<file path="src/rtl/alu_serial_pkg.sv">
// alu_serial_pkg: opcodes, sequencer states and the invert-B predicate shared by the serial ALU.
package alu_serial_pkg;
  localparam logic [2:0] OP_AND = 3'b000;
  localparam logic [2:0] OP_OR  = 3'b001;
  localparam logic [2:0] OP_ADD = 3'b010;
  localparam logic [2:0] OP_SUB = 3'b110;
  localparam logic [2:0] OP_SLT = 3'b111;
  typedef enum logic [1:0] {S_IDLE, S_RUN, S_SLTFIX, S_DONE} state_t;
  function automatic logic inv_b(input logic [2:0] op);
    return op == OP_SUB || op == OP_SLT;
  endfunction
endpackage

</file>
<file path="src/rtl/serial_bit_slice.sv">
// serial_bit_slice: combinational one-bit AND/OR/full-adder slice.
module serial_bit_slice (
  input  logic a,
  input  logic b,
  input  logic cin,
  output logic y_and,
  output logic y_or,
  output logic sum,
  output logic cout
);
  assign y_and = a & b;
  assign y_or  = a | b;
  assign sum   = a ^ b ^ cin;
  assign cout  = (a & b) | (cin & (a ^ b));
endmodule

</file>
<file path="src/rtl/alu_serial_seq.sv">
// alu_serial_seq: bit-serial ALU sequencer, LSB first, with SLT fix-up.
// Define ALU_SERIAL_OVF_EN to build the signed-overflow flag register.
module alu_serial_seq
  import alu_serial_pkg::*;
#(
  parameter int WIDTH = 32
) (
  input  logic             clk,
  input  logic             rst_n,
  input  logic             start,
  output logic             ready,
  input  logic [2:0]       op,
  input  logic [WIDTH-1:0] a,
  input  logic [WIDTH-1:0] b,
  output logic [WIDTH-1:0] result,
  output logic             done,
  output logic             zero,
  output logic             cout,
  output logic             overflow
);
  localparam int CW = $clog2(WIDTH);
  state_t state, state_nx;
  logic [WIDTH-1:0] a_q, b_q, res;
  logic [2:0] op_q;
  logic [CW-1:0] cnt;
  logic carry, cmsb, cout_q;
  logic s_and, s_or, s_sum, s_cout, bit_y, last, addsub;
  serial_bit_slice u_slice (
    .a    (a_q[cnt]),
    .b    (b_q[cnt] ^ inv_b(op_q)),
    .cin  (carry),
    .y_and(s_and),
    .y_or (s_or),
    .sum  (s_sum),
    .cout (s_cout)
  );
  assign last   = cnt == CW'(WIDTH - 1);
  assign addsub = op_q == OP_ADD || op_q == OP_SUB;
  assign bit_y  = op_q == OP_AND ? s_and :
                  op_q == OP_OR  ? s_or  :
                  (addsub || op_q == OP_SLT) ? s_sum : 1'b0;
  always_ff @(posedge clk or negedge rst_n)
    if (!rst_n) state <= S_IDLE;
    else state <= state_nx;
  always_comb begin
    state_nx = state == S_IDLE   ? (start ? S_RUN : S_IDLE) :
               state == S_RUN    ? (last ? (op_q == OP_SLT ? S_SLTFIX : S_DONE) : S_RUN) :
               state == S_SLTFIX ? S_DONE : S_IDLE;
  end
  always_comb begin
    ready = state == S_IDLE;
    done  = state == S_DONE;
  end
  always_ff @(posedge clk or negedge rst_n)
    if (!rst_n) begin
      a_q    <= '0;
      b_q    <= '0;
      op_q   <= OP_AND;
      cnt    <= '0;
      carry  <= 1'b0;
      cmsb   <= 1'b0;
      cout_q <= 1'b0;
      res    <= '0;
    end else if (state == S_IDLE && start) begin
      a_q   <= a;
      b_q   <= b;
      op_q  <= op;
      cnt   <= '0;
      carry <= inv_b(op);
    end else if (state == S_RUN) begin
      res   <= {bit_y, res[WIDTH-1:1]};
      carry <= s_cout;
      if (last) begin
        cmsb   <= carry;
        cout_q <= addsub & s_cout;
      end else cnt <= cnt + CW'(1);
    end else if (state == S_SLTFIX) begin
      // less-than = sign of (a-b) corrected by signed overflow
      res <= {{(WIDTH-1){1'b0}}, res[WIDTH-1] ^ cmsb ^ carry};
    end
`ifdef ALU_SERIAL_OVF_EN
  logic ovf_q;
  always_ff @(posedge clk or negedge rst_n)
    if (!rst_n) ovf_q <= 1'b0;
    else if (state == S_IDLE && start) ovf_q <= ovf_q;
    else if (state == S_RUN && last) ovf_q <= addsub & (carry ^ s_cout);
  assign overflow = ovf_q;
`else
  assign overflow = 1'b0;
`endif
  assign result = res;
  assign zero   = res == '0;
  assign cout   = cout_q;
endmodule

</file>
<file path="config.mk">
export PLATFORM = asap7
export DESIGN_NAME = alu_serial_seq
export DESIGN_NICKNAME = d
export VERILOG_FILES = /design/src/rtl/alu_serial_pkg.sv /design/src/rtl/serial_bit_slice.sv /design/src/rtl/alu_serial_seq.sv
export SDC_FILE = /design/constraint.sdc
export NUM_CORES = 1
export LEC_CHECK = 0
export BUFFER_PORTS_ARGS = -buffer_cell BUFx2_ASAP7_75t_R
export CAP_MARGIN = 30
export CORE_ASPECT_RATIO = 1.2
export CORE_MARGIN = 1
export CORE_UTILIZATION = 62
export CORNER = BC
export DETAILED_ROUTE_END_ITERATION = 8
export PLACE_DENSITY = 0.87
export SLEW_MARGIN = 10
export SYNTH_ARGS = -nofsm -noshare
export SYNTH_HDL_FRONTEND = slang
export SYNTH_SLANG_ARGS = --single-unit
</file>
<file path="constraint.sdc">
# times in ps, capacitances in fF
create_clock -name clk -period 940 [get_ports clk]
set_clock_uncertainty 20 [all_clocks]
set_input_delay 94 -clock clk [delete_from_list [all_inputs] [get_ports clk]]
set_output_delay 94 -clock clk [all_outputs]
set_load 1 [all_outputs]
</file>
==> results.tsv, run 1 <==
metric	value	unit
Reg2Reg Setup Slack	513	ps
pin count of the biggest net entering global routing	69	
Area Overhead vs Synth	16.9	%
maxcap violations	0	
Leakage	48.4	nW
synthesized instance count	622	
Worst Setup Path Type	flop to flop	
ant diodes	0	
DR iter-0 viols	134	
Clk Latency, worst-skew pair	51	ps
Post-CTS Resized	0	
DPL Wire Length	1190	um
hold path cells	1	
GPL Wtd Cong	0.572	
number of global-route vias before repair	5715	
Post-CTS Hold Buffers	0	
Clock Path Buffers	2	
GR Overflow Total	0	
Worst Hold Class	flop to flop	
R2R depth	12	
Starting Density	63.3	%
Max Freq	2.34	GHz
first-pass GRT wire length	2600	um
Final Cycle Share	45.5	%
Worst Min Path Start	cout$_DFFE_PN0P_	
Seq/Total Area, Yosys	48.4	%
Final ANT Viol Nets	0	
clk slew on worst S/H paths	22	ps
Die Footprint	189	um2
share of synthesized registers carrying an async set or reset	100	%
die outline width	12.7	um
Max Slew Vio Count	0	
flops & latches, synth	109	
Wirelength per Cell	1.75	um
io pins	107	
post-CTS setup buffer count	0	
clk sinks	109	
Reg-to-Reg End	result[31]$_DFFE_PN0P_	
fin nets	884	
fraction of layout cells with a size suffix above 1	30.4	%
Cell Area, Synth	85.5	um2
htree depth	3	
Post-Route WL	1590	um
clock root buffer	BUFx4	
TritonCTS clock tree	built	
Req. time, crit path	956	ps
yosys warns	1	
RSZ-0062 raised after global routing	false	
Hold Path Sink	cout$_DFFE_PN0P_	
core box area	135	um2
Setup TNS	0	ps
Crit Path Max Fanout	41	
Max-slew headroom	38.8	%
critical path launch point type	flop	
Final Setup Violations	0	
Crit. End Element	flop	
Tot GR Track Use	10.2	%
Rows	47	
Worst Max-Slew Pin Slew	196	ps
number of buffers created by CTS	9	
pwr/cell area	9950	nW/um2
vias	6124	
IO Port Bufs	105	
Residual DRC	0	
post-layout util	74.0	%
status	complete, no violations	
Critical Path AT	443	ps
drt via density	6.71	
Post-Syn Area per Cell	0.137	um2
dominant synthesized flop cell	DFFASRHQNx1	
Hold Vio Cnt, Final	0	
first-pass detailed-route iteration total	4	
Die Ht	14.9	um
Max VDD drop	4.87	mV
final worst path period need	427	ps
Synth cell types	32	
R2R Path Start	cnt[0]$_DFFE_PN0P_	
## worst max-delay path, cell delays in order, from the launching register on
cell and delay [ps]:
DFFASRHQNx1 81, BUFx3 50, NAND2x1 11, OA211x2 29, OR3x1 20, AO33x2 28
AO221x1 30, FAx1 44, NAND2x1 11, OA211x2 21, AO21x1 16, OA21x2 17
OA211x2 19
## routing by layer
| layer | share of wire, % | wire length (um) | global-route usage, % | up-vias |
|---|---|---|---|---|
| M5 | 4.5 | 72 | 4.13 | 0 |
| M6 | 0 | 0 | 0 | 0 |
| M2 | 33 | 533 | 22.6 | 3284 |
| M1 | - | - | - | 2307 |
| M4 | 11 | 168 | 2.55 | 75 |
| M3 | 51 | 819 | 20.9 | 458 |
| M7 | 0 | 0 | 0 | - |
## state kept, by name, summed over array words and instances, names as in the netlist
name,cells
op_q,3
carry,1
a_q,32
b_q,32
cout,1
cnt,5
state,2
result,32
cmsb,1
## layout by cell type, fill, tap and decap left out, types with 3 or more instances in the layout
| cell type | n |
|---|---|
| AND4x1 | 5 |
| AND5x1 | 4 |
| AO22x1 | 3 |
| NOR2x1 | 75 |
| OA211x2 | 29 |
| INVx1 | 65 |
| XNOR2x2 | 3 |
| OA21x2 | 8 |
| OR4x1 | 3 |
| OR3x2 | 3 |
| BUFx2 | 106 |
| NAND2x1 | 36 |
| AND3x1 | 4 |
| AO21x1 | 141 |
| BUFx3 | 4 |
| DFFASRHQNx1 | 109 |
| OR2x2 | 5 |
| OR3x1 | 7 |
| TIEHIx1 | 109 |
| BUFx4 | 9 |
| AND2x2 | 67 |
## layout make-up
| type | instances | area, um2 |
|---|---|---|
| Multi-Input combinational cell | 405 | 37.6 |
| Tap cell | 94 | 2.74 |
| Timing Repair Buffer | 111 | 8.65 |
| Fill cell | 696 | 35.1 |
| Tie cell | 110 | 4.81 |
| Clock buffer | 12 | 1.40 |
| Clock inverter | 4 | 0.365 |
| Inverter | 67 | 2.96 |
| Sequential cell | 109 | 41.3 |
## kinds of logic after synthesis
| group | Yosys count | share of synthesized area (%) |
|---|---|---|
| simple gates | 211 | 22.0 |
| compound gates | 188 | 20.9 |
| flops | 109 | 48.4 |
| buf+inv | 106 | 7.51 |
| xor+xnor | 5 | 0.938 |
| other cells | 2 | 0.102 |
| fa+ha+maj | 1 | 0.239 |
## synthesized netlist by cell type, types with 2 or more instances
master       count  area (um2)
OR2x2            5       0.437
DFFASRHQNx1    109        41.3
INVx2            2       0.117
AO33x2           2       0.292
NAND2x1         36        3.15
NOR2x1          75        6.56
AND5x1           4       0.467
AND3x1           5       0.437
BUFx6f           2       0.292
AO21x1         141        12.3
BUFx12f          2       0.525
OR4x1            3       0.306
OR3x2            3       0.306
XNOR2x2          3       0.481
OAI21x1          2       0.233
AO22x1           3       0.394
BUFx3            3       0.262
INVx1           65        2.84
XOR2x2           2       0.321
OA211x2         29        3.38
OA21x2           8       0.816
AO221x1          2       0.292
AND2x2          67        5.86
OR3x1            7       0.612
AND4x1           5       0.510
BUFx2           31        2.26
## through the flow
step	instance area, um2	hold WS [ps]	setup slack (ps)	power [W]	cells
after floorplan	90.2	16.9	568	0.000836	730
after global placement	97.5	18.6	536	0.000881	894
after detailed placement	97.8	18.6	526	0.000894	895
after CTS	99.6	18.8	521	0.000989	911
after global routing	99.9	21.3	506	0.00103	912
final	99.9	18.8	513	0.000994	912
## worst max path at each step
stage | cells after the start | endpoint | startpoint | slack (ps)
global placement | 12 | result[31]$_DFFE_PN0P_ | cnt[0]$_DFFE_PN0P_ | 536
global route | 12 | result[31]$_DFFE_PN0P_ | cnt[0]$_DFFE_PN0P_ | 506
finish | 12 | result[31]$_DFFE_PN0P_ | cnt[0]$_DFFE_PN0P_ | 513
CTS | 12 | result[31]$_DFFE_PN0P_ | cnt[0]$_DFFE_PN0P_ | 521
floorplan | 16 | result[31]$_DFFE_PN0P_ | cnt[0]$_DFFE_PN0P_ | 568
detailed placement | 12 | result[31]$_DFFE_PN0P_ | cnt[0]$_DFFE_PN0P_ | 526
## report_power, final
part | switching, W | internal [W]
logic | 0.000237 | 0.000296
clock network | 0.0000588 | 0.0000394
registers | 0.0000757 | 0.000286
total | 0.000372 | 0.000622
(Power assumes the default switching activity.)
==> inputs of run 2 (changes only) <==
Settings changed: CORE_UTILIZATION 62 to 58, PLACE_DENSITY 0.87 to 0.83.
Clock period 940 ps to 440 ps, I/O delays scaled along.
==> run 2 against run 1 <==
Count of clock-buffer cells in the layout increased by 1. Sequential share of layout area shrank 3.1 points. Critical path depth is 1 higher. Sequential power grew 110%. Critical path type unchanged. Highest routed layer unchanged.
==> results.tsv, run 2 (synthesis gave the netlist of run 1 again) <==
metric	value	unit
io pins	107	
most frequent cells in the layout	BUFx2, AO21x1, DFFASRHQNx1, TIEHIx1, NOR2x1	
Wirelength per Cell	1.74	um
Max Slew Vio Count	0	
first-pass detailed-route iteration total	4	
total internal power	0.00134	W
critical path launch point type	flop	
core box area	143	um2
Area Overhead vs Synth	26.2	%
Final Setup Violations	0	
Post-Route WL	1790	um
Post-CTS Resized	0	
Comb pwr share	54.4	%
Leakage	53.0	nW
maxcap violations	0	
clock power share	9.2	%
most common cell after layout, fill and taps aside	BUFx2	
DPL Wire Length	1220	um
drt via density	6.48	
Flop pwr share	36.3	%
IO Port Bufs	105	
Crit Path Max Fanout	16	
GPL Wtd Cong	0.569	
Critical Path AT	425	ps
CP peak stage delay	82	ps
Worst Max-Slew Pin Slew	208	ps
Max VDD drop	8.56	mV
Slowest cell on crit path	DFFASRHQNx1	
clk sinks	109	
pwr/cell area	19800	nW/um2
final worst path period need	399	ps
Clock Path Buffers	2	
ant diodes	0	
htree depth	3	
number of buffers created by CTS	9	
Die Ht	15.3	um
post-layout util	75.6	%
Die Footprint	200	um2
Final Cycle Share	90.8	%
first-pass GRT wire length	2940	um
power consumption	0.00213	W
RSZ-0062 raised after global routing	false	
Setup TNS	0	ps
P_sw	0.000792	W
clock root buffer	BUFx4	
Max-slew headroom	35.1	%
Rows	48	
Worst Hold Class	input port to async pin	
die outline width	13.1	um
Worst Setup Path Type	flop to flop	
Hold Vio Cnt, Final	0	
fraction of layout cells with a size suffix above 1	38.9	%
vias	6650	
Sw Share	37.1	%
DR iter-0 viols	159	
Crit. End Element	flop	
fin nets	999	
GR Overflow Total	0	
Final ANT Viol Nets	0	
Max Freq	2.50	GHz
Starting Density	59.9	%
status	complete, no violations	
clk slew on worst S/H paths	22	ps
Residual DRC	0	
Clk Latency, worst-skew pair	50	ps
number of global-route vias before repair	6420	
Tot GR Track Use	11.3	%
TritonCTS clock tree	built	
crit-path cells	INVx2 -> NAND2x1 -> AO33x2 -> OR5x1 -> OAI21x1 -> AOI21x1 -> XNOR2x2 -> FAx1 -> NAND2x1 -> OA211x2 -> AO21x1 -> AO21x1 -> OA211x2	
Req. time, crit path	465	ps
pin count of the biggest net entering global routing	87	
-- run 2: final cells by class --
| class | count | area (um2) |
|---|---|---|
| Fill cell | 642 | 34.9 |
| Tie cell | 110 | 4.81 |
| Sequential cell | 109 | 41.3 |
| Clock buffer | 13 | 1.47 |
| Timing Repair Buffer | 226 | 16.8 |
| Clock inverter | 1 | 0.0729 |
| Tap cell | 96 | 2.80 |
| Inverter | 67 | 2.96 |
| Multi-Input combinational cell | 405 | 37.6 |
-- run 2: power by group through the flow --
| stage | Combinational (W) | Sequential [W] | Clock, W |
|---|---|---|---|
| 3_3_place_gp | 0.00110 | 0.000783 | 0 |
| 4_1_cts | 0.00115 | 0.000774 | 0.000197 |
| 3_5_place_dp | 0.00113 | 0.000784 | 0 |
| 6_report | 0.00116 | 0.000776 | 0.000197 |
| 2_1_floorplan | 0.00103 | 0.000752 | 0 |
| 5_1_grt | 0.00121 | 0.000786 | 0.000206 |
-- run 2: path summary, 6_finish.rpt --
path                                     from                endpoint  slack, ps  cells after the start
setup / recovery           cnt[0]$_DFFE_PN0P_  result[31]$_DFFE_PN0P_         41                     13
hold / removal                          rst_n     a_q[17]$_DFFE_PN0P_          5                      3
setup reg to reg           cnt[0]$_DFFE_PN0P_  result[31]$_DFFE_PN0P_         41                     13
hold reg to reg              cout$_DFFE_PN0P_        cout$_DFFE_PN0P_         20                      1
max in group asynchronous               rst_n     a_q[28]$_DFFE_PN0P_        357                      3
min in group clk                        b[23]     b_q[23]$_DFFE_PN0P_          7                      4
-- run 2: what timing repair did --
action / 4_1_cts / 5_1_grt
hold endpoints to repair: 89 / 0
hold buffers: 112 / 0
setup buffers: 0 / 0
-- run 2: metrics by stage --
step,instances,hold slack [ps],area (um2),setup WS [ps]
after floorplan,730,7.10,90.2,67.7
after global placement,901,18.7,98.2,55.7
after detailed placement,901,20.2,98.2,47.6
after CTS,1027,6.65,108,43.2
after global routing,1027,5.39,108,29.4
final,1027,4.60,108,40.6
-- run 2: layer usage --
metal	vias up	track usage, %	routed length [um]
M7	-	0	0
M2	3580	24.2	581
M6	0	0	0
M4	70	2.66	181
M1	2535	-	-
M3	465	24.5	951
M5	0	3.76	73
-- run 2: worst max-delay path, delay by kind of cell (launching register included) --
family,cells,cell delay (ps)
and+or+nand+nor,3,52
AOI/OAI and AO/OA,7,139
buffers and inverters,1,37
xor gates and xnor gates,1,26
DFF,1,82
adders and majority gates,1,36
==> inputs of run 3 (changes only) <==
Settings changed: CORE_UTILIZATION 58 to 52, PLACE_DENSITY 0.83 to 0.78.
Clock period 440 ps to 360 ps, I/O delays scaled along.
==> run 3 against run 2 <==
Via count up 4.5%. Worst setup slack worse by 39 ps. Fmax up 11%. Register-to-register slack worse by 39 ps. Hold slack worse by 3.5 ps. Combinational power up 39%. Clock power up 8%. Die area up 9.9%. Global-route usage down 0.77 points. Flip-flop and latch count unchanged. Cell area up 5.5%. Critical path type unchanged. Critical endpoint unchanged.
==> results.tsv, run 3 (synthesis gave the netlist of run 1 again) <==
metric	value	unit
Worst Hold Class	input port to async pin	
TritonCTS clock tree	built	
Worst Max-Slew Pin Slew	175	ps
Post-Route WL	1890	um
Starting Density	53.2	%
first-pass detailed-route iteration total	4	
final worst path period need	358	ps
pin count of the biggest net entering global routing	79	
Final Setup Violations	0	
GR Overflow Total	0	
global routing usage on M3	23.7	%
Die Footprint	220	um2
clock root buffer	BUFx4	
Final ANT Viol Nets	0	
Slowest cell on crit path	DFFASRHQNx1	
IO Port Bufs	105	
crit-path cells	BUFx6f -> BUFx6f -> AND2x4 -> AO21x1 -> AO22x1 -> AO221x1 -> OA21x2 -> AOI21x1 -> XNOR2x2 -> FAx1 -> NAND2x1 -> OA211x2 -> AO21x1 -> OA21x2 -> OA211x2	
Crit Path Max Fanout	6	
DPL Wire Length	1250	um
Worst Setup Path Type	flop to flop	
ant diodes	0	
Tot GR Track Use	10.5	%
post-layout util	70.9	%
Rows	51	
Hold Vio Cnt, Final	0	
DR iter-0 viols	153	
GPL Wtd Cong	0.583	
Max Freq	2.79	GHz
grt peak-use layer	M3	
first-pass GRT wire length	3100	um
RSZ-0062 raised after global routing	true	
number of buffers created by CTS	9	
slack of the critical path	1.65	ps
Clock Path Buffers	2	
htree depth	3	
register area	41.3	um2
status	complete, no violations	
Residual DRC	0	
clk slew on worst S/H paths	21	ps
vias	6951	
pre-CTS setup slack	3.06	ps
die outline width	13.7	um
fin nets	1076	
Leakage	56.7	nW
most common cell after layout, fill and taps aside	BUFx2	
Crit. End Element	flop	
M2 Use GR	21.9	%
pwr/cell area	24200	nW/um2
Die Ht	16.0	um
most frequent cells in the layout	BUFx2, AO21x1, DFFASRHQNx1, TIEHIx1, NOR2x1	
Max-slew headroom	45.4	%
Clk Latency, worst-skew pair	50	ps
number of global-route vias before repair	6744	
Critical Path AT	375	ps
Req. time, crit path	376	ps
clk sinks	109	
drt via density	6.27	
Multi-input gate area	37.7	um2
core box area	161	um2
fraction of layout cells with a size suffix above 1	43.5	%
Max Slew Vio Count	0	
Final Cycle Share	99.5	%
Fill cells	721	
Area Overhead vs Synth	33.2	%
critical path launch point type	flop	
CP peak stage delay	45	ps
maxcap violations	0	
Max VDD drop	5.73	mV
Wirelength per Cell	1.71	um
io pins	107	
Global Route M4 Usage	2.42	%
## run 3: cell count changes in the layout (fill, tap and decap cells not counted)
cell and delta:
BUFx3 +8, AND2x4 +1, AND2x2 -1, BUFx12 -1, INVx2 -1, BUFx8 -1
BUFx6f +4, INVx4 +2, BUFx2 +65
## run 3: routing by layer
layer,vias to the layer above,wire length (um)
M2,3731,637
M1,2688,-
M6,0,0
M5,0,56
M7,-,0
M4,64,162
M3,468,1040
## run 3: worst max-delay path: cells and delay by family, from the launching register on
kind,cells,cell delay [ps]
AND/OR/NAND/NOR,2,24
adder cells (fa/ha/maj),1,37
AO/OA/AOI/OAI,9,157
flip-flops,1,45
buffers and inverters,2,33
XOR/XNOR,1,28
## run 3: where the power goes
group	internal, W	total [W]	switching [W]	leakage (nW)
Combinational	0.000919	0.00161	0.000687	43.5
Sequential	0.000748	0.000937	0.000189	12.3
Clock	0.0000706	0.000212	0.000141	0.886
## run 3: layout make-up
cell class	instances	share of cell area, %
inverter	67	2.63
tie	110	4.23
clock inverter	2	0.141
multi-input combinational	405	33.1
sequential	109	36.3
tap	102	2.61
timing repair buffer	303	20.0
clock buffer	11	0.935
## run 3: what timing repair did
action | 4_1_cts | 5_1_grt
gates resized for setup | 2 | 1
setup buffers | 5 | 0
hold endpoints to repair | 99 | 9
setup endpoints to repair | 1 | 1
hold buffers | 166 | 9
pin swaps | 6 | 2
gates cloned | 3 | 0
## run 3: final timing paths
| check | slack [ps] | from | cells past startpoint | end |
|---|---|---|---|---|
| max in group asynchronous | 268 | rst_n | 4 | b_q[0]$_DFFE_PN0P_ |
| max reg2reg | 2 | cnt[0]$_DFFE_PN0P_ | 15 | result[31]$_DFFE_PN0P_ |
| min | 1 | rst_n | 4 | result[13]$_DFFE_PN0P_ |
| max | 2 | cnt[0]$_DFFE_PN0P_ | 15 | result[31]$_DFFE_PN0P_ |
| min in group clk | 2 | b[31] | 4 | b_q[31]$_DFFE_PN0P_ |
| min reg2reg | 19 | cout$_DFFE_PN0P_ | 1 | cout$_DFFE_PN0P_ |
## run 3: through the flow
step	total power [W]	TNS, ps	hold slack (ps)	area [um2]	instances
finish	0.00275	0	1.09	114	1109
global placement	0.00234	0	18.7	99.0	913
detailed placement	0.00236	0	19.6	99.0	913
CTS	0.00274	0	0.0297	113	1100
floorplan	0.00219	-5.03	-0.903	90.4	730
global route	0.00284	-7.31	0.252	114	1109
